Note: the PDK is modified. The flow below ran on IHP SG13G2 with a modified .lib file, in which the cells' delays, pin capacitances and power were randomly rescaled. The results are therefore not those of the original IHP SG13G2. The other PDK files (.lef, .gds, wire RC) are unchanged.

[src/rtl/arith_pkg.sv]
// Shared definitions for the serial arithmetic datapath blocks.
package arith_pkg;

  localparam int WIDTH_DEF  = 32;
  localparam int SLICE_DEF  = 4;
  localparam int NSLICE_DEF = WIDTH_DEF / SLICE_DEF;

  typedef enum logic [1:0] {
    IDLE = 2'd0,
    RUN  = 2'd1,
    DONE = 2'd2
  } state_t;

endpackage

[src/rtl/bit4_sub_slice.sv]
// One slice of the serial subtractor: s = a + b_n + c with carry out.
// The caller supplies the subtrahend already inverted, so borrow = ~co.
module bit4_sub_slice #(
  parameter int SLICE = 4
) (
  input  logic [SLICE-1:0] a,
  input  logic [SLICE-1:0] b_n,
  input  logic             c,
  output logic [SLICE-1:0] s,
  output logic             co
);

  assign {co, s} = {1'b0, a} + {1'b0, b_n} + {{SLICE{1'b0}}, c};

endmodule

[src/rtl/bit32_serial_sub.sv]
// Multi-cycle unsigned subtractor: A - B - Bin computed one slice per
// clock, LSB slice first, with a start/ready/done handshake.
module bit32_serial_sub
  import arith_pkg::*;
#(
  parameter int WIDTH = WIDTH_DEF,
  parameter int SLICE = SLICE_DEF
) (
  input  logic             clk,
  input  logic             rst,
  input  logic             start,
  input  logic [WIDTH-1:0] A,
  input  logic [WIDTH-1:0] B,
  input  logic             Bin,
  output logic             ready,
  output logic             busy,
  output logic             done,
  output logic [WIDTH-1:0] Diff,
  output logic             Bout,
  output logic             Zero
);

  localparam int NSLICE = WIDTH / SLICE;
  localparam int CNT_W  = (NSLICE > 1) ? $clog2(NSLICE) : 1;
  localparam logic [CNT_W-1:0] LAST = CNT_W'(NSLICE - 1);

  state_t           state;
  logic [CNT_W-1:0] cnt;
  logic [WIDTH-1:0] ra;
  logic [WIDTH-1:0] rb;
  logic [WIDTH-1:0] rd;
  logic             c;
  logic [SLICE-1:0] s;
  logic             co;
  logic [WIDTH-1:0] rd_next;
  logic             accept;

  // Handshake outputs are pure state decodes, so nothing from start/A/B
  // reaches them combinationally.
  assign ready  = (state != RUN);
  assign busy   = (state == RUN);
  assign done   = (state == DONE);
  assign accept = ready && start;

  bit4_sub_slice #(.SLICE(SLICE)) u_slice (
    .a   (ra[SLICE-1:0]),
    .b_n (rb[SLICE-1:0]),
    .c   (c),
    .s   (s),
    .co  (co)
  );

  // New slice enters at the top so slice k lands at bits [4k+3:4k].
  assign rd_next = {s, rd[WIDTH-1:SLICE]};

  // Control FSM and result registers; reset aborts any run in progress.
  always_ff @(posedge clk or posedge rst) begin
    if (rst) begin
      state <= IDLE;
      cnt   <= '0;
      Diff  <= '0;
      Bout  <= 1'b0;
      Zero  <= 1'b0;
    end else begin
      case (state)
        IDLE, DONE: begin
          if (start) begin
            state <= RUN;
            cnt   <= '0;
          end else begin
            state <= IDLE;
          end
        end
        RUN: begin
          cnt <= cnt + 1'b1;
          if (cnt == LAST) begin
            state <= DONE;
            Diff  <= rd_next;
            Bout  <= ~co;
            Zero  <= (rd_next == '0);
          end
        end
        default: state <= IDLE;
      endcase
    end
  end

  // Operand shift registers: load on acceptance (subtrahend and borrow
  // inverted), then consume one slice per RUN cycle.
  always_ff @(posedge clk) begin
    if (accept) begin
      ra <= A;
      rb <= ~B;
      c  <= ~Bin;
    end else if (state == RUN) begin
      ra <= ra >> SLICE;
      rb <= rb >> SLICE;
      rd <= rd_next;
      c  <= co;
    end
  end

endmodule
[config.mk]
export PLATFORM = ihp-sg13g2
export DESIGN_NAME = bit32_serial_sub
export DESIGN_NICKNAME = d
export VERILOG_FILES = /design/src/rtl/arith_pkg.sv /design/src/rtl/bit4_sub_slice.sv /design/src/rtl/bit32_serial_sub.sv
export SDC_FILE = /design/constraint.sdc
export NUM_CORES = 1
export LEC_CHECK = 0
export BUFFER_PORTS_ARGS = -buffer_cell sg13g2_buf_2
export CAP_MARGIN = 20
export CELL_PAD_IN_SITES_DETAIL_PLACEMENT = 0
export CELL_PAD_IN_SITES_GLOBAL_PLACEMENT = 1
export CORE_UTILIZATION = 46
export DETAILED_ROUTE_END_ITERATION = 12
export LIB_FILES = /design/modified/sg13g2_stdcell_typ_1p20V_25C.lib
export PLACE_DENSITY = 0.93
export REMOVE_ABC_BUFFERS = 1
export SLEW_MARGIN = 0
export SYNTH_ARGS = -nofsm -noshare
export SYNTH_HDL_FRONTEND = slang
export SYNTH_SLANG_ARGS = --single-unit
[constraint.sdc]
create_clock -name clk -period 1.2 [get_ports clk]
set_clock_uncertainty 0.05 [all_clocks]
set_input_delay 0.18 -clock clk [delete_from_list [all_inputs] [get_ports clk]]
set_output_delay 0.18 -clock clk [all_outputs]
set_load 0.03 [all_outputs]
[ihp-sg13g2_excerpts/config.mk]
# Some lines of ihp-sg13g2/config.mk
# A value set with ?= is a default, which the design's own settings replace.
export DONT_USE_CELLS += \
sg13g2_lgcp_1 \
sg13g2_sighold \
sg13g2_slgcp_1 \
sg13g2_dfrbp_2
export IO_PLACER_V ?= Metal2
export IO_PLACER_H ?= Metal3
export CORE_MARGIN ?= 17.5
export PLACE_DENSITY ?= 0.65
export MIN_ROUTING_LAYER    ?= Metal2
export MAX_ROUTING_LAYER    ?= Metal5
[ihp-sg13g2_excerpts/tech.lef]
# Some lines of ihp-sg13g2/lef/sg13g2_tech.lef
LAYER Metal2
  TYPE ROUTING ;
  DIRECTION VERTICAL ;
  PITCH 0.48 ;
  WIDTH 0.20 ;
END Metal2
LAYER Metal3
  TYPE ROUTING ;
  DIRECTION HORIZONTAL ;
  PITCH 0.42 ;
  WIDTH 0.20 ;
END Metal3
LAYER Metal4
  TYPE ROUTING ;
  DIRECTION VERTICAL ;
  PITCH 0.48 ;
  WIDTH 0.20 ;
END Metal4
LAYER Metal5
  TYPE ROUTING ;
  DIRECTION HORIZONTAL ;
  PITCH 0.42 ;
  WIDTH 0.20 ;
END Metal5
# Some lines of ihp-sg13g2/lef/sg13g2_stdcell.lef
SITE CoreSite
  CLASS CORE ;
  SIZE 0.48 BY 3.78 ;
END CoreSite
[ihp-sg13g2_excerpts/setRC.tcl]
# Some lines of ihp-sg13g2/setRC.tcl
# Resistance in kohm and capacitance in pF, per um of wire. Final timing uses extracted values instead.
set_layer_rc -layer Metal2 -resistance 2.53519E-03 -capacitance 1.69121E-04
set_layer_rc -layer Metal3 -resistance 1.54329E-03 -capacitance 1.82832E-04
set_layer_rc -layer Metal4 -resistance 6.31424E-04 -capacitance 1.66454E-04
set_layer_rc -layer Metal5 -resistance 6.84051E-04 -capacitance 8.57431E-05
set_wire_rc -signal -resistance 2.07259E-03 -capacitance 1.73072E-04
set_wire_rc -clock -resistance 2.48603E-03 -capacitance 1.44812E-04
[ihp-sg13g2_excerpts/modified/cells.lib]
/* Modified .lib (not the original IHP SG13G2 values) */
/* An excerpt, not the whole library; the values are the modified ones that the flow read. Cells:
   for some kinds of gate, the type with the most instances after synthesis (run 1). It also covers
   part of the worst setup path after layout (run 1). Delay tables are given for some arcs of that
   path, cut to the rows and columns near its slews and loads. The other tables are samples, cut to
   their first index points. Everything else is left out. */
/* /design/modified/sg13g2_stdcell_typ_1p20V_25C.lib (modified) */
library (sg13g2_stdcell_typ_1p20V_25C) {
  delay_model : table_lookup;
  capacitive_load_unit (1,pf);
  leakage_power_unit : "1pW";
  time_unit : "1ns";
  voltage_unit : "1V";
  nom_voltage : 1.2;
  power_lut_template (POWER_7x7ds1) {
    variable_1 : input_transition_time;
    variable_2 : total_output_net_capacitance;
  }
  lu_table_template (TIMING_DELAY_7x7ds1) {
    variable_1 : input_net_transition;
    variable_2 : total_output_net_capacitance;
  }
  power_lut_template (passive_POWER_7x1ds1) {
    variable_1 : input_transition_time;
  }
  cell (sg13g2_a21oi_1) {
    area : 9.072;
    cell_leakage_power : 277.034;
    pin (Y) {
      direction : "output";
      function : "!((A1*A2)+B1)";
      max_capacitance : 0.3;
      timing () {
        related_pin : "A1";
        timing_sense : negative_unate;
        timing_type : combinational;
        cell_rise (TIMING_DELAY_7x7ds1) {
          index_1 ("0.0186, 0.0966");
          index_2 ("0.001, 0.0234, 0.039");
          values ( \
            "0.0440956, 0.167981, 0.252612", \
            "0.0682889, 0.198492, 0.283522" \
          );
        }
      }
    }
    pin (A1) {
      direction : "input";
      capacitance : 0.00304406;
    }
    pin (A2) {
      direction : "input";
      capacitance : 0.00307998;
    }
    pin (B1) {
      direction : "input";
      capacitance : 0.00290707;
    }
  }
  cell (sg13g2_and3_1) {
    area : 12.7008;
    cell_leakage_power : 369.588;
    pin (X) {
      direction : "output";
      function : "(A*B*C)";
      max_capacitance : 0.3;
      timing () {
        related_pin : "A";
        timing_sense : positive_unate;
        timing_type : combinational;
        cell_rise (TIMING_DELAY_7x7ds1) {
          index_1 ("0.0186, 0.0966");
          index_2 ("0.001, 0.0234, 0.039");
          values ( \
            "0.0611323, 0.112545, 0.14244", \
            "0.082756, 0.134516, 0.164607" \
          );
        }
      }
    }
    pin (A) {
      direction : "input";
      capacitance : 0.00253572;
    }
    pin (B) {
      direction : "input";
      capacitance : 0.00251441;
    }
    pin (C) {
      direction : "input";
      capacitance : 0.00252248;
    }
  }
  cell (sg13g2_buf_1) {
    area : 7.2576;
    pin (X) {
      direction : "output";
      function : "A";
      max_capacitance : 0.3;
      timing () {
        related_pin : "A";
        timing_sense : positive_unate;
        timing_type : combinational;
        cell_rise (TIMING_DELAY_7x7ds1) {
          index_1 ("0.0186, 0.0966");
          index_2 ("0.001, 0.0234, 0.039");
          values ( \
            "0.0387667, 0.0899457, 0.123935", \
            "0.06472, 0.116398, 0.150443" \
          );
        }
      }
    }
    pin (A) {
      direction : "input";
      capacitance : 0.002535;
    }
  }
  cell (sg13g2_buf_2) {
    area : 9.072;
    cell_leakage_power : 357.644;
    pin (X) {
      direction : "output";
      function : "A";
      max_capacitance : 0.6;
      timing () {
        related_pin : "A";
        timing_sense : positive_unate;
        timing_type : combinational;
        cell_rise (TIMING_DELAY_7x7ds1) {
          index_1 ("0.0186, 0.0966, 0.174");
          index_2 ("0.001, 0.0468");
          values ( \
            "0.0437333, 0.0984376", \
            "0.0729366, 0.128484", \
            "0.0918317, 0.148535" \
          );
        }
      }
    }
    pin (A) {
      direction : "input";
      capacitance : 0.00293357;
    }
  }
  cell (sg13g2_buf_8) {
    area : 23.5872;
    pin (X) {
      direction : "output";
      function : "A";
      max_capacitance : 2.4;
      timing () {
        related_pin : "A";
        timing_sense : positive_unate;
        timing_type : combinational;
        cell_rise (TIMING_DELAY_7x7ds1) {
          index_1 ("0.0186, 0.0966, 0.174");
          index_2 ("0.001, 0.1872");
          values ( \
            "0.0435789, 0.100395", \
            "0.0730692, 0.130802", \
            "0.0922553, 0.15152" \
          );
        }
      }
    }
    pin (A) {
      direction : "input";
      capacitance : 0.00959367;
    }
  }
  cell (sg13g2_dfrbpq_1) {
    area : 48.9888;
    cell_leakage_power : 719.828;
    pin (Q) {
      direction : "output";
      function : "IQ";
      max_capacitance : 0.3;
      timing () {
        related_pin : "CLK";
        timing_sense : non_unate;
        timing_type : rising_edge;
        cell_rise (TIMING_DELAY_7x7ds1) {
          index_1 ("0.0186, 0.0966, 0.174");
          index_2 ("0.0234, 0.039, 0.0648");
          values ( \
            "0.188323, 0.225141, 0.286231", \
            "0.220747, 0.257664, 0.318449", \
            "0.242462, 0.27937, 0.340146" \
          );
        }
      }
    }
    pin (CLK) {
      direction : "input";
      capacitance : 0.00376676;
      internal_power () {
        rise_power (passive_POWER_7x1ds1) {
          index_1 ("0.0186, 0.0966");
          values ( \
            "0.0135876, 0.0131124" \
          );
        }
      }
    }
    pin (D) {
      direction : "input";
      capacitance : 0.00193068;
    }
    pin (RESET_B) {
      direction : "input";
      capacitance : 0.00691786;
    }
    ff (IQ,IQN) {
      clear : "RESET_B'";
      clocked_on : "CLK";
      next_state : "D";
    }
  }
  cell (sg13g2_inv_1) {
    area : 5.4432;
    cell_leakage_power : 143.647;
    pin (Y) {
      direction : "output";
      function : "!(A)";
      max_capacitance : 0.3;
    }
    pin (A) {
      direction : "input";
      capacitance : 0.0026954;
    }
  }
  cell (sg13g2_inv_2) {
    area : 7.2576;
    pin (Y) {
      direction : "output";
      function : "!(A)";
      max_capacitance : 0.6;
      timing () {
        related_pin : "A";
        timing_sense : negative_unate;
        timing_type : combinational;
        cell_rise (TIMING_DELAY_7x7ds1) {
          index_1 ("0.0186, 0.0966, 0.174");
          index_2 ("0.001, 0.0468");
          values ( \
            "0.0103714, 0.0488952", \
            "0.0195248, 0.0734953", \
            "0.0239694, 0.0928609" \
          );
        }
      }
    }
    pin (A) {
      direction : "input";
      capacitance : 0.00533439;
    }
  }
  cell (sg13g2_mux2_1) {
    area : 18.144;
    cell_leakage_power : 647.872;
    pin (X) {
      direction : "output";
      function : "(!S*A0)+(S*A1)";
      max_capacitance : 0.3;
      timing () {
        related_pin : "A0";
        timing_sense : positive_unate;
        timing_type : combinational;
        cell_rise (TIMING_DELAY_7x7ds1) {
          index_1 ("0.0186, 0.0966");
          index_2 ("0.001, 0.0234, 0.039");
          values ( \
            "0.0715415, 0.135491, 0.175688", \
            "0.103701, 0.167952, 0.208236" \
          );
        }
      }
      internal_power () {
        related_pin : "S";
        rise_power (POWER_7x7ds1) {
          index_1 ("0.0186, 0.0966, 0.174");
          index_2 ("0.001, 0.0234, 0.039");
          values ( \
            "0.00798756, 0.00832249, 0.00834669", \
            "0.00790718, 0.00822512, 0.00827651", \
            "0.00787972, 0.00813536, 0.00818957" \
          );
        }
      }
    }
    pin (A0) {
      direction : "input";
      capacitance : 0.00297519;
    }
    pin (A1) {
      direction : "input";
      capacitance : 0.00308653;
    }
    pin (S) {
      direction : "input";
      capacitance : 0.00540383;
    }
  }
  cell (sg13g2_nand2_1) {
    area : 7.2576;
    cell_leakage_power : 116.181;
    pin (Y) {
      direction : "output";
      function : "!(A*B)";
      max_capacitance : 0.3;
    }
    pin (A) {
      direction : "input";
      capacitance : 0.00366513;
    }
    pin (B) {
      direction : "input";
      capacitance : 0.00378221;
    }
  }
  cell (sg13g2_nand2b_1) {
    area : 9.072;
    pin (Y) {
      direction : "output";
      function : "!(!A_N*B)";
      max_capacitance : 0.3;
      timing () {
        related_pin : "B";
        timing_sense : negative_unate;
        timing_type : combinational;
        cell_fall (TIMING_DELAY_7x7ds1) {
          index_1 ("0.0966, 0.174");
          index_2 ("0.001, 0.0234, 0.039");
          values ( \
            "0.0318079, 0.0873423, 0.12108", \
            "0.0392215, 0.103392, 0.138811" \
          );
        }
      }
    }
    pin (A_N) {
      direction : "input";
      capacitance : 0.00284757;
    }
    pin (B) {
      direction : "input";
      capacitance : 0.00384222;
    }
  }
  cell (sg13g2_nor2b_1) {
    area : 9.072;
    cell_leakage_power : 234.464;
    pin (Y) {
      direction : "output";
      function : "!(A+!B_N)";
      max_capacitance : 0.3;
      timing () {
        related_pin : "A";
        timing_sense : negative_unate;
        timing_type : combinational;
        cell_rise (TIMING_DELAY_7x7ds1) {
          index_1 ("0.0186, 0.0966");
          index_2 ("0.001, 0.0234");
          values ( \
            "0.0183674, 0.0874058", \
            "0.0302921, 0.105747" \
          );
        }
      }
    }
    pin (A) {
      direction : "input";
      capacitance : 0.00283578;
    }
    pin (B_N) {
      direction : "input";
      capacitance : 0.00219795;
    }
  }
  cell (sg13g2_o21ai_1) {
    area : 9.072;
    cell_leakage_power : 234.284;
    pin (Y) {
      direction : "output";
      function : "!((A1+A2)*B1)";
      max_capacitance : 0.3;
      timing () {
        related_pin : "A1";
        timing_sense : negative_unate;
        timing_type : combinational;
        cell_rise (TIMING_DELAY_7x7ds1) {
          index_1 ("0.0186, 0.0966, 0.174");
          index_2 ("0.001, 0.0234, 0.039");
          values ( \
            "0.0421101, 0.140885, 0.20852", \
            "0.0600694, 0.1613, 0.229113", \
            "0.0717469, 0.178772, 0.246833" \
          );
        }
      }
      internal_power () {
        related_pin : "B1";
        rise_power (POWER_7x7ds1) {
          index_1 ("0.0186, 0.0966");
          index_2 ("0.001, 0.0234");
          values ( \
            "0.00122556, 0.00159721", \
            "0.00111457, 0.0014264" \
          );
        }
      }
    }
    pin (A1) {
      direction : "input";
      capacitance : 0.00370871;
    }
    pin (A2) {
      direction : "input";
      capacitance : 0.00367466;
    }
    pin (B1) {
      direction : "input";
      capacitance : 0.00353059;
    }
  }
  cell (sg13g2_tiehi) {
    area : 7.2576;
    cell_leakage_power : 127.165;
    pin (L_HI) {
      direction : "output";
      function : "1";
    }
  }
  cell (sg13g2_xnor2_1) {
    area : 14.5152;
    cell_leakage_power : 329.156;
    pin (Y) {
      direction : "output";
      function : "!(A^B)";
      max_capacitance : 0.3;
      timing () {
        related_pin : "A";
        timing_sense : non_unate;
        timing_type : combinational;
        cell_rise (TIMING_DELAY_7x7ds1) {
          index_1 ("0.0186, 0.0966");
          index_2 ("0.001, 0.0234, 0.039");
          values ( \
            "0.0304618, 0.104392, 0.154754", \
            "0.0458852, 0.122406, 0.172972" \
          );
        }
      }
    }
    pin (A) {
      direction : "input";
      capacitance : 0.00713967;
    }
    pin (B) {
      direction : "input";
      capacitance : 0.00646215;
    }
  }
}
Results with the modified .lib:
# == Word-level counts from Yosys, hierarchy flattened ==
# Index checks and enable logic that the tools add are counted.
# word_totals
register_bits,136
input_bits,68
wordCells,42
# op_classes
add_sub_neg,3
eq_ne,6
n_mux,11
bitwise,4
n_reduce_logical,9
# ops
op,n
$mux 32,4
$logic_not 32->1,1
$not 32->32,1
$pmux 3 s2,1
$reduce_and 2->1,3
$add 4x4->5,1
$add 5x1->5,1
$ne 2x1->1 const B,2
$pmux 2 s2,1
$reduce_bool 2->1,2
$add 3x1->3 const B,1
$eq 3x3->1 const B,1
$mux 1,3
$mux 3,1
$not 1->1,3
$eq 2x1->1 const B,1
$eq 2x2->1 const B,1
$logic_not 2->1,1
$mux 2,1
$ne 2x2->1 const B,1
$reduce_or 2->1,1
$logic_and 1x1->1,1

# == Longest topological paths before layout ==
# Gate-level depths: netlist (run 1).
# logic_depth
ltp_word,4
mapped_depth,8

# == Modules after synthesis ==
# A second synthesis (run 1) with hierarchy kept.
# unflattened
hier_cells,538
hier_area_um2,10937.2
# modules_own_cells
module,n_inst,cells_each,area_per_inst_um2,seq_area_each_um2
bit32_serial_sub,1,517,10701.3,6466.5
bit4_sub_slice,1,21,235.8,0.0

# == Worst setup path before layout (run 1) ==
# No wires, ideal clock.
# synth_path
kind,register to register
startpoint,reg rb[1]
endpoint,reg c
setup_ps,101
t_arrival_ps,660
path_slack_ps,389
path_stages_with_launch,6
n_path_buf,0
period_less_slack_ps,811
cell_sequence,dfrbpq_1 > a22oi_1 > a21oi_2 > a22oi_1 > a21oi_2 > a21o_1
# synth_via
elab_chain_len,4
# synth_rtl
element,line,text
"start, declared",bit32_serial_sub.sv:30,logic [WIDTH-1:0] rb;
"start signal, assigned",bit32_serial_sub.sv:93,rb <= ~B;
"start signal, assigned",bit32_serial_sub.sv:97,rb <= rb >> SLICE;
$add 4x4->5,bit4_sub_slice.sv:13,"assign {co, s} = {1'b0, a} + {1'b0, b_n} + {{SLICE{1'b0}}, c};"
$add 5x1->5,bit4_sub_slice.sv:13,
$mux 1,bit32_serial_sub.sv:95,end else if (state == RUN) begin
$mux 1,bit32_serial_sub.sv:91,if (accept) begin
"end signal, assigned",bit32_serial_sub.sv:94,c <= ~Bin;
"end signal, assigned",bit32_serial_sub.sv:99,c <= co;
"end, declared",bit32_serial_sub.sv:32,logic c;
# Every way passes these cells. The select of a mux whose other input is x is not followed.
# A chain may end at the register's enable or synchronous reset.

# == Worst setup path in the final report (run 1) ==
# layout_path
startpoint,reg state[0]
endpoint,out busy
# layout_via
elab_chain_len,1
# layout_rtl
element,line,text
"start, declared",bit32_serial_sub.sv:27,state_t state;
"start signal, assigned",bit32_serial_sub.sv:59,state <= IDLE;
"start signal, assigned",bit32_serial_sub.sv:68,state <= RUN;
"start signal, assigned",bit32_serial_sub.sv:71,state <= IDLE;
$eq 2x1->1,bit32_serial_sub.sv:41,assign busy = (state == RUN);
"end, declared",bit32_serial_sub.sv:16,"output logic busy,"
# Every way passes these cells.

# == The excerpt's cells in the synthesized netlist (run 1) ==
# synth_cells_by_type
lib_cell,n,area_um2
dfrbpq_1,132,6466.5
o21ai_1,79,716.7
mux2_1,68,1233.8
nand2_1,57,413.7
nor2b_1,53,480.8
a21oi_1,40,362.9
buf_2,17,154.2
nand2b_1,17,154.2
buf_1,15,108.9
inv_1,15,81.6
xnor2_1,7,101.6
and3_1,1,12.7
inv_2,1,7.3
tiehi,1,7.3
other types (10),42,462.5
total,545,10764.7

# == Cell delays on the worst setup path of the routed design (run 1) ==
# Extracted parasitics: loads include the wires, and delays are computed at the effective capacitance, not at the whole load.
# layout_path_start
kind,register to output
launch_clk_at_ns,0.2834
# layout_path_arcs
lib_cell,arc,edges,input_wire_delay_ns,input_slew_ns,output_load_pF,arc_delay_ns
dfrbpq_1,CLK -> Q,rise -> rise,0.0000,0.0193,0.0356,0.2172
nand2b_1,B -> Y,rise -> fall,0.0002,0.1269,0.0156,0.0728
inv_2,A -> Y,fall -> rise,0.0003,0.0575,0.0418,0.0557
buf_8,A -> X,rise -> rise,0.0006,0.0565,0.0345,0.0679
buf_1,A -> X,rise -> rise,0.0011,0.0243,0.0131,0.0683
buf_2,A -> X,rise -> rise,0.0002,0.0479,0.0337,0.0937
# layout_capture
t_arrival_ns,0.8618
required_ns,0.9700
path_slack_ns,0.1082

Results with the modified .lib:
==> metrics.md, run 1 <==
| Metric | Value |
|---|---|
| Layout area overhead | 33.0% |
| Share of cells above drive strength 1 | 20.4% |
| Worst Setup End Kind | output port |
| Simple-gate share of the synthesized area | 11.7% |
| Commonest non-fill, non-tap cell in the layout | dfrbpq_1 |
| Metal4 usage in global routing | 0% |
| Flops & latches, synth | 132 |
| Die X | 188 um |
| Leakage Power | 1380 nW |
| Slew margin rel. | 91.4% |
| Vias per cell | 5.27 |
| Power, Total | 22.1 mW |
| WP data required | 970 ps |
| Post-CTS Resized | 0 |
| Post-Place Cell Area | 0.0126 mm^2 |
| Overflow after GRT | 0 |
| Fmax | 916 MHz |
| Largest family of logic cells by synthesized area | simple AND/OR/NAND/NOR gates |
| VDD IR-drop max | 35.9 mV |
| Worst hold path type | in2reg |
| First drt pass iteration count | 4 |
| Min Clock Period, post-route | 1090 ps |
| Global Route Metal2 Usage | 19.0% |
| Gate Count Post-Synth | 545 |
| CTS buffer count | 49 |
| Final ANT Viol Nets | 0 |
| Area occupied by multi-input gates | 0.00387 mm^2 |
| Clk slew on worst S/H paths | 20 ps |
| Pin count of the biggest net entering global routing | 17 |
| Post-synth cell types | 24 |
| Hold Path Sink | rb[18] |
| Reg2reg path depth | 7 |
| Vias post-DR | 4394 |
| Fin nets | 900 |
| RSZ-0062 raised after global routing | no |
| Chip height | 188 um |
| Status | complete, but fails checks |
| Top area cells in the synthesized netlist | dfrbpq_1 (60%), mux2_1 (11%), o21ai_1 (6.7%), nor2b_1 (4.5%), nand2_1 (3.8%) |
| Critical Path Start Type | register |
| Final period utilization | 91.0% |
| Max-fanout violation count | 1 |
| Wirelength per Cell | 23.0 um |
| Vias in the first global route | 4661 |
| Worst hold path depth | 4 |
| WL final | 19200 um |
| RePlAce Congestion | 0.531 |
| Top-area cell type share of the netlist area | 60.1% |
| N_taps | 0 |
| CP Max Fanout | 8 |
| Worst reg2reg setup slack | 200 ps |
| H-Tree Depth | 5 |
| Fin. max-slew vios | 0 |
| Min-delay src | B[18] |
| Final core utilization | 62.0% |
| Core area | 0.0231 mm^2 |
| Power density over the cells | 1540 mW/mm^2 |
| Clk sink count | 132 |
| Top_reg_cell synth | dfrbpq_1 |
| # hold bufs at CTS | 11 |
| WS Path Type | reg2out |
| Compound-cell area share of the yosys netlist | 11.4% |
| Largest area contributor in the netlist | dfrbpq_1 |
| Non-Filler Instances | 834 |
| Register area share after synthesis | 60.1% |
| Reg-to-Reg End | Bout |
| Metal3 Usage GRT | 11.4% |
| Worst-Skew Late Latency | 290 ps |
| Crit-path slowest cell | dfrbpq_1 |
| First-pass GRT wire length | 30500 um |
| FF-to-FF Start | cnt[0] |
| Clock Path Buffers | 3 |
| Syn avg cell area | 19.8 um^2 |
| Synth warn | 1 |
| Total of max-cap violations | 0 |
| XOR/XNOR share of the synthesized area | 1.35% |
| Critical Path, Cell by Cell | nand2b_1 -> inv_2 -> buf_8 -> buf_1 -> buf_2 |
| Initial DRC Count | 155 |
| Synth Cell Area | 0.0108 mm^2 |
| Mux cell area share after synthesis | 11.5% |
| Final Hold Vio Count | 0 |
| CTS root buf | buf_8 |
| Num rows | 40 |
| Setup ws final | 108 ps |
| Buf/Inv on CP | 4 |
| Crit path largest cell delay | 220 ps |
| DRC viols | 0 |
| Post-route cell area | 0.0143 mm^2 |
| Pre-CTS WS | 215 ps |
| Setup bufs post-CTS | 0 |
| FF+latch area | 0.00647 mm^2 |
| Antenna violations before repair | 0 |
| GRT Util Overall | 7.41% |
| Die area | 0.0353 mm^2 |
| Worst Max-Slew Pin Slew | 215 ps |
| CTS tree | done |
| Initial Util | 46.6% |
| Delay-heaviest family, CP | buffers and inverters |
| Dpl hpwl | 14300 um |
| Ant diodes | 0 |
| Failing checks | max-fanout violations |
| I/O pin cnt | 105 |
| CP arrival | 860 ps |
| Inst Count DP | 769 |
| Most frequent cells in the layout | dfrbpq_1 (132), buf_2 (111), tiehi (93) |
| PortBufs | 104 |
| Setup Viol. Count Final | 0 |
| Fillers | 1118 |
| GRT busiest layer | Metal2 |
## how the worst max path moves through the flow
| stage | startpoint | to | slack, ps | cells after the start |
|---|---|---|---|---|
| after CTS | state[0] | busy | 90 | 5 |
| after global routing | state[0] | busy | 40 | 5 |
| after floorplan | state[0] | rd[12] | -350 | 3 |
| after detailed placement | cnt[0] | Diff[8] | 210 | 5 |
| after global placement | cnt[0] | Diff[30] | 260 | 7 |
| final | state[0] | busy | 110 | 5 |
## Yosys cell counts, types with 3 or more instances
cell / instances
nor4_1: 8
a21oi_1: 40
inv_1: 15
buf_2: 17
nor2b_1: 53
nand2b_1: 17
nor2_1: 9
buf_4: 4
xnor2_1: 7
nand3_1: 3
xor2_1: 3
nand2_1: 57
a22oi_1: 4
o21ai_1: 79
buf_1: 15
a21o_1: 6
dfrbpq_1: 132
mux2_1: 68
## state kept, by name, indices dropped and copies added (netlist names)
register and flops:
ra 32, state 2, rd 28, Zero 1
Bout 1, c 1, cnt 3, rb 32
Diff 32
## through the flow
stage	TNS (ps)	hold slack, ps
after floorplan	-19560	152
after global placement	0	155
after detailed placement	0	157
after CTS	0	1.12
after global routing	0	0.150
final	0	11.2
## layout make-up
cell class	instances	share of cell area (%)
flip-flops and latches	132	45.2
multi-input cells	359	27.0
inverters	17	0.697
tie cells	93	4.72
repair buffers	180	11.5
clock buffers	53	10.9
## worst min-delay path: cells and delay by family
family,cells,cell delay [ps]
buf+inv,1,40
simple gates,1,10
compound gates,2,80
## power breakdown
part | internal [mW] | switching [mW]
combinational | 1.86 | 2.33
sequential | 10.6 | 0.911
clock | 4.55 | 1.83
total | 17.0 | 5.07
## routing by layer
metal | share of wire [%] | vias to the layer above | routed length [um]
Metal1 | - | 2449 | -
Metal2 | 56 | 1910 | 10800
Metal3 | 43 | 35 | 8260
Metal4 | 0.74 | 0 | 142
Metal5 | 0 | - | 0
## cell families after synthesis
| family | count (synthesis) |
|---|---|
| and+or+nand+nor | 150 |
| DFF | 132 |
| muxes | 68 |
| buffers and inverters | 53 |
| AOI/OAI and AO/OA | 131 |
| xor gates and xnor gates | 10 |
| other | 1 |
Power figures use the tool's default switching activity.
==> inputs of run 2 (changes only) <==
- HOLD_SLACK_MARGIN: not set -> 0.1
Results with the modified .lib:
==> run 2 against run 1 <==
  * The run still ends with max-fanout violations unresolved
  * Critical path type unchanged
  * Register-to-register slack about the same
  * Sequential cell count stayed put
  * Sequential share of layout area down 2.6 points
  * Critical path depth is the same
  * Count of clock-buffer cells in the layout unchanged
  * Clock power barely moved
  * Utilization increased by 3.7 points
  * Worst hold slack improved by 120 ps
  * Final cell count is 6.4% higher
  * Non-clock buffer count is 53 higher
  * Critical endpoint unchanged
==> metrics.md, run 2 (synthesis gave the netlist of run 1 again) <==
| Metric | Value |
|---|---|
| WP data required | 970 ps (about the same) |
| Post-CTS Resized | 0 (unchanged) |
| Pin count of the biggest net entering global routing | 17 (unchanged) |
| RSZ-0062 raised after global routing | no |
| Delay-heaviest family, CP | buffers and inverters |
| Commonest non-fill, non-tap cell in the layout | dfrbpq_1 |
| CTS tree | done |
| Critical Path, Cell by Cell | nand2b_1 -> inv_2 -> buf_8 -> buf_1 -> buf_2 |
| Vias post-DR | 4658 (+6.0%) |
| Worst-Skew Late Latency | 290 ps (about the same) |
| DRT Metal2 WL | 11700 um (+8.7%) |
| First-pass GRT wire length | 32500 um (+6.5%) |
| Wirelength per Cell | 23.2 um (+0.85%) |
| Final Hold Vio Count | 0 (unchanged) |
| Leakage Power | 1310 nW (-5.3%) |
| Final ANT Viol Nets | 0 (unchanged) |
| DRC viols | 0 (unchanged) |
| First drt pass iteration count | 4 (unchanged) |
| Slew margin rel. | 91.5% (about the same) |
| Crit-path slowest cell | dfrbpq_1 |
| Max-fanout violation count | 1 (unchanged) |
| CP arrival | 870 ps (about the same) |
| Most frequent cells in the layout | dfrbpq_1 (132), buf_2 (111), tiehi (93) |
| Metal4 wire length | 344 um (+140%) |
| Fillers | 1035 (-7.4%) |
| Vias per cell | 5.25 (-0.33%) |
| Vias in the first global route | 4926 (+5.7%) |
| Initial DRC Count | 192 (+24%) |
| Min Clock Period, post-route | 1100 ps (+12.2 ps) |
| N_taps | 0 (unchanged) |
| Overflow after GRT | 0 (unchanged) |
| Clock Path Buffers | 3 (unchanged) |
| Critical Path Start Type | register |
| Worst hold path type | in2async |
| Layout area overhead | 41.0% |
| Fmax | 906 MHz (-1.1%) |
| Ant diodes | 0 (unchanged) |
| RePlAce Congestion | 0.531 (unchanged) |
| Total of max-cap violations | 0 (unchanged) |
| Fin nets | 953 (+5.9%) |
| Clk sink count | 132 (unchanged) |
| Buf/Inv on CP | 4 (unchanged) |
| CTS root buf | buf_8 |
| Worst Setup End Kind | output port |
| Crit path largest cell delay | 220 ps (about the same) |
| I/O pin cnt | 105 (unchanged) |
| Post-Place Cell Area | 0.0126 mm^2 (unchanged) |
| Final core utilization | 65.8% (+3.7 points) |
| Core area | 0.0231 mm^2 (unchanged) |
| Final period utilization | 92.0% (+1.0 points) |
| PortBufs | 104 (unchanged) |
| Chip height | 188 um (unchanged) |
| Fin. max-slew vios | 0 (unchanged) |
| Die area | 0.0353 mm^2 (unchanged) |
| Largest registers | Diff x32, ra x32, rb x32 |
| CTS buffer count | 49 (unchanged) |
| Num rows | 40 (unchanged) |
| Status | complete, but fails checks |
| GRT Util Overall | 7.89% (+0.48 points) |
| CP Max Fanout | 8 (unchanged) |
| Worst Max-Slew Pin Slew | 214 ps (-1.79 ps) |
| H-Tree Depth | 5 (unchanged) |
| Setup Viol. Count Final | 0 (unchanged) |
| Failing checks | max-fanout violations |
| Share of cells above drive strength 1 | 19.2% (-1.2 points) |
| Initial Util | 46.6% (unchanged) |
| Power, Total | 22.3 mW (+0.74%) |
| Post-route cell area | 0.0152 mm^2 (+6.0%) |
| Clk slew on worst S/H paths | 20 ps (about the same) |
| Antenna violations before repair | 0 (unchanged) |
| Die X | 188 um (unchanged) |
| WS Path Type | reg2out |
| Power density over the cells | 1470 mW/mm^2 (-5.0%) |
| WL final | 20600 um (+7.3%) |
| Metal3 routed WL | 8520 um (+3.1%) |
| VDD IR-drop max | 36.0 mV (+0.23%) |
| Dpl hpwl | 14300 um (unchanged) |
==> run 2: changes by cell type in the layout (fill, tap and decap cells not counted), sizes merged <==
cell / delta
dlygate4sd3: +53
==> run 2: report_power, final <==
part,switching [mW],total [mW],internal [mW]
Combinational,2.37,4.34,1.96
Sequential,0.914,11.5,10.6
Clock,1.84,6.39,4.55
Total,5.13,22.3,17.1
==> run 2: what timing repair did <==
action                     CTS  global route
setup buffers                0             0
setup endpoints to repair    0             0
hold endpoints to repair    65             0
hold buffers                65             0
==> run 2: final timing paths <==
path / from / endpoint / slack, ps / cells after the start
min in group clk: start / rb[25] / 130 / 4
setup / recovery: state[0] / busy / 100 / 5
hold / removal: rst / Diff[29] / 130 / 2
max in group asynchronous: rst / Diff[16] / 680 / 4
hold reg to reg: rb[11] / rb[7] / 160 / 2
setup reg to reg: cnt[0] / Bout / 200 / 7
==> run 2: cell type report <==
cell class / instances / area [um^2] / share of cell area, %
Timing Repair Buffer: 233 / 2510 / 16.5
Clock buffer: 53 / 1560 / 10.3
Multi-Input combinational cell: 359 / 3870 / 25.5
Tie cell: 93 / 675 / 4.45
Sequential cell: 132 / 6470 / 42.6
Inverter: 17 / 99.8 / 0.657
==> run 2: metrics by stage <==
step           std cells  hold WS (ps)  setup WS, ps  setup TNS, ps
2_1_floorplan        601           152          -354         -19560
3_3_place_gp         769           155           262              0
3_5_place_dp         769           157           215              0
4_1_cts              887           114          94.8              0
5_1_grt              887           120          28.4              0
6_report             887           127          96.0              0
==> run 2: routing by layer <==
metal,track usage [%],part of all wire [%],up-vias
Metal1,-,-,2552
Metal5,0,0,-
Metal2,21.0,57,2038
Metal4,0,1.7,0
Metal3,11.7,41,68
==> inputs of run 3 (changes only) <==
- PLACE_DENSITY: 0.93 -> 0.9
Results with the modified .lib:
==> run 3 against run 2 <==
  * The run still ends with max-fanout violations unresolved
  * Total power about the same
  * Final cell count down 0.56%
  * Sequential cell count unchanged
  * Sequential power about the same
  * Global-route usage up 0.058 points
  * Routed wire length up 0.69%
  * Utilization about the same
  * Count of clock-buffer cells in the layout unchanged
  * Non-clock buffer count down 5
  * Worst setup slack better by 3.2 ps
  * Critical path type unchanged
==> metrics.md, run 3 (synthesis gave the netlist of run 1 again) <==
| Metric | Value |
|---|---|
| N_taps | 0 (unchanged) |
| Most frequent cells in the layout | dfrbpq_1 (131), buf_2 (108), tiehi (93) |
| Int Power | 17.1 mW (about the same) |
| Fmax | 908 MHz (+0.29%) |
| Status | complete, but fails checks |
| Final Hold Vio Count | 0 (unchanged) |
| Critical Path, Cell by Cell | nand2b_1 -> inv_2 -> buf_8 -> buf_2 -> buf_2 |
| Pre-CTS WS | 219 ps (+3.72 ps) |
| RSZ-0062 raised after global routing | no |
| Worst hold slack | 122 ps (-5.54 ps) |
| Clk sink count | 132 (unchanged) |
| Vias in the first global route | 4928 (+0.041%) |
| I/O pin cnt | 105 (unchanged) |
| Part of the power in registers | 51.8% (about the same) |
| Final period utilization | 91.7% (-0.26 points) |
| Total of max-cap violations | 0 (unchanged) |
| Worst hold path type | in2async |
| Max-fanout violation count | 1 (unchanged) |
| Chip height | 188 um (unchanged) |
| WP data required | 970 ps (about the same) |
| Worst Max-Slew Pin Slew | 208 ps (-5.79 ps) |
| WL final | 20700 um (+0.69%) |
| Core area | 0.0231 mm^2 (unchanged) |
| Clk slew on worst S/H paths | 20 ps (about the same) |
| Critical Path Start Type | register |
| Initial DRC Count | 173 (-9.9%) |
| Overflow after GRT | 0 (unchanged) |
| Die X | 188 um (unchanged) |
| VDD IR-drop max | 14.5 mV (-60%) |
| Fin nets | 948 (-0.52%) |
| CTS root buf | buf_8 |
| H-Tree Depth | 5 (unchanged) |
| Initial Util | 46.6% (unchanged) |
| First drt pass iteration count | 4 (unchanged) |
| Vias per cell | 5.30 (+0.87%) |
| Setup ws final | 99.1 ps (+3.16 ps) |
| First-pass GRT wire length | 32600 um (+0.51%) |
| PortBufs | 104 (unchanged) |
| Num rows | 40 (unchanged) |
| Antenna violations before repair | 0 (unchanged) |
| WS Path Type | reg2out |
| Failing checks | max-fanout violations |
| Worst-Skew Late Latency | 290 ps (about the same) |
| Min Clock Period, post-route | 1100 ps (-3.16 ps) |
| Layout area overhead | 41.1% (about the same) |
| GRT Util Overall | 7.95% (+0.058 points) |
| Share of cells above drive strength 1 | 19.4% (+0.22 points) |
| Largest registers | Diff x32, ra x32, rb x32 |
| Setup_tns | 0 ps (unchanged) |
| Clock group share of total power | 28.7% (about the same) |
| Crit path largest cell delay | 190 ps (-30 ps) |
| RePlAce Congestion | 0.529 (-0.36%) |
| Power density over the cells | 1470 mW/mm^2 (about the same) |
| Leakage Power | 1300 nW (-0.32%) |
| Sw Share | 23.1% (about the same) |
| Wirelength per Cell | 23.5 um (+1.3%) |
| Setup bufs post-CTS | 0 (unchanged) |
| Commonest non-fill, non-tap cell in the layout | dfrbpq_1 |
| Pin count of the biggest net entering global routing | 17 (unchanged) |
| Logic pwr share | 19.5% (about the same) |
| P_sw | 5.14 mW (+0.17%) |
| Worst Setup End Kind | output port |
| Non-Filler Instances | 882 (-0.56%) |
| Inst Count DP | 764 (-0.65%) |
| Worst reg2reg setup slack | 200 ps (about the same) |
| Dpl hpwl | 14200 um (-0.30%) |
| CP most frequent cell | buf_2 |
| CP arrival | 870 ps (about the same) |
| Reg2reg path depth | 5 (-2) |
| Ant diodes | 0 (unchanged) |
| DRC viols | 0 (unchanged) |
| CP Max Fanout | 8 (unchanged) |
| Slew margin rel. | 91.7% (+0.23 points) |
| Clock Path Buffers | 3 (unchanged) |
| FF-to-FF Start | cnt[0] |
| Setup Viol. Count Final | 0 (unchanged) |
| Vias post-DR | 4672 (+0.30%) |
| CTS tree | done |
| Fin. max-slew vios | 0 (unchanged) |
| CTS buffer count | 49 (unchanged) |
| Reg-to-Reg End | Diff[11] |
| Final ANT Viol Nets | 0 (unchanged) |
| Die area | 0.0353 mm^2 (unchanged) |
| Power, Total | 22.3 mW (about the same) |
| Crit-path slowest cell | dfrbpq_2 |
[run 3: worst max-delay path, delay by kind of cell, from the launching register on]
| kind | cells | cell delay [ps] |
|---|---|---|
| DFF | 1 | 190 |
| and+or+nand+nor | 1 | 60 |
| buffers and inverters | 4 | 320 |
[run 3: power by group through the flow]
stage               Clock, mW  Sequential [mW]  Combinational, mW
floorplan                   0             11.7               2.33
global placement            0             11.5               4.05
detailed placement          0             11.6               4.17
CTS                      6.48             11.5               4.36
global route             6.71             11.7               4.75
finish                   6.40             11.5               4.34
[run 3: how the worst max path moves through the flow]
stage	to	startpoint	depth (start not counted)
6_report	busy	state[0]	5
5_1_grt	busy	state[0]	5
4_1_cts	busy	state[0]	5
3_5_place_dp	Diff[27]	cnt[0]	5
3_3_place_gp	Diff[8]	cnt[0]	5
2_1_floorplan	rd[12]	state[0]	3
[run 3: layer usage]
layer | track usage [%] | vias up | wire, um
Metal1 | - | 2543 | -
Metal2 | 21.2 | 2052 | 11900
Metal3 | 11.7 | 77 | 8440
Metal4 | 0 | 0 | 386
Metal5 | 0 | - | 0
[run 3: what timing repair did]
action | CTS | global route
endpoints found under the hold margin | 65 | 0
endpoints found under the setup margin | 0 | 1
gates resized for setup | 0 | 2
hold buffers | 65 | 0
[run 3: metrics by stage]
stage	utilization [%]	area, um^2
after floorplan	-	11100
after global placement	54.4	12600
after detailed placement	54.4	12600
after CTS	65.8	15200
after global routing	65.8	15200
final	65.8	15200
[run 3: area by class of cell]
class                           instances  area (um^2)
Timing Repair Buffer                  228         2510
Tie cell                               93          675
Multi-Input combinational cell        359         3870
Sequential cell                       132         6470
Inverter                               17         99.8
Clock buffer                           53         1560
Fill cell                            1045         7890
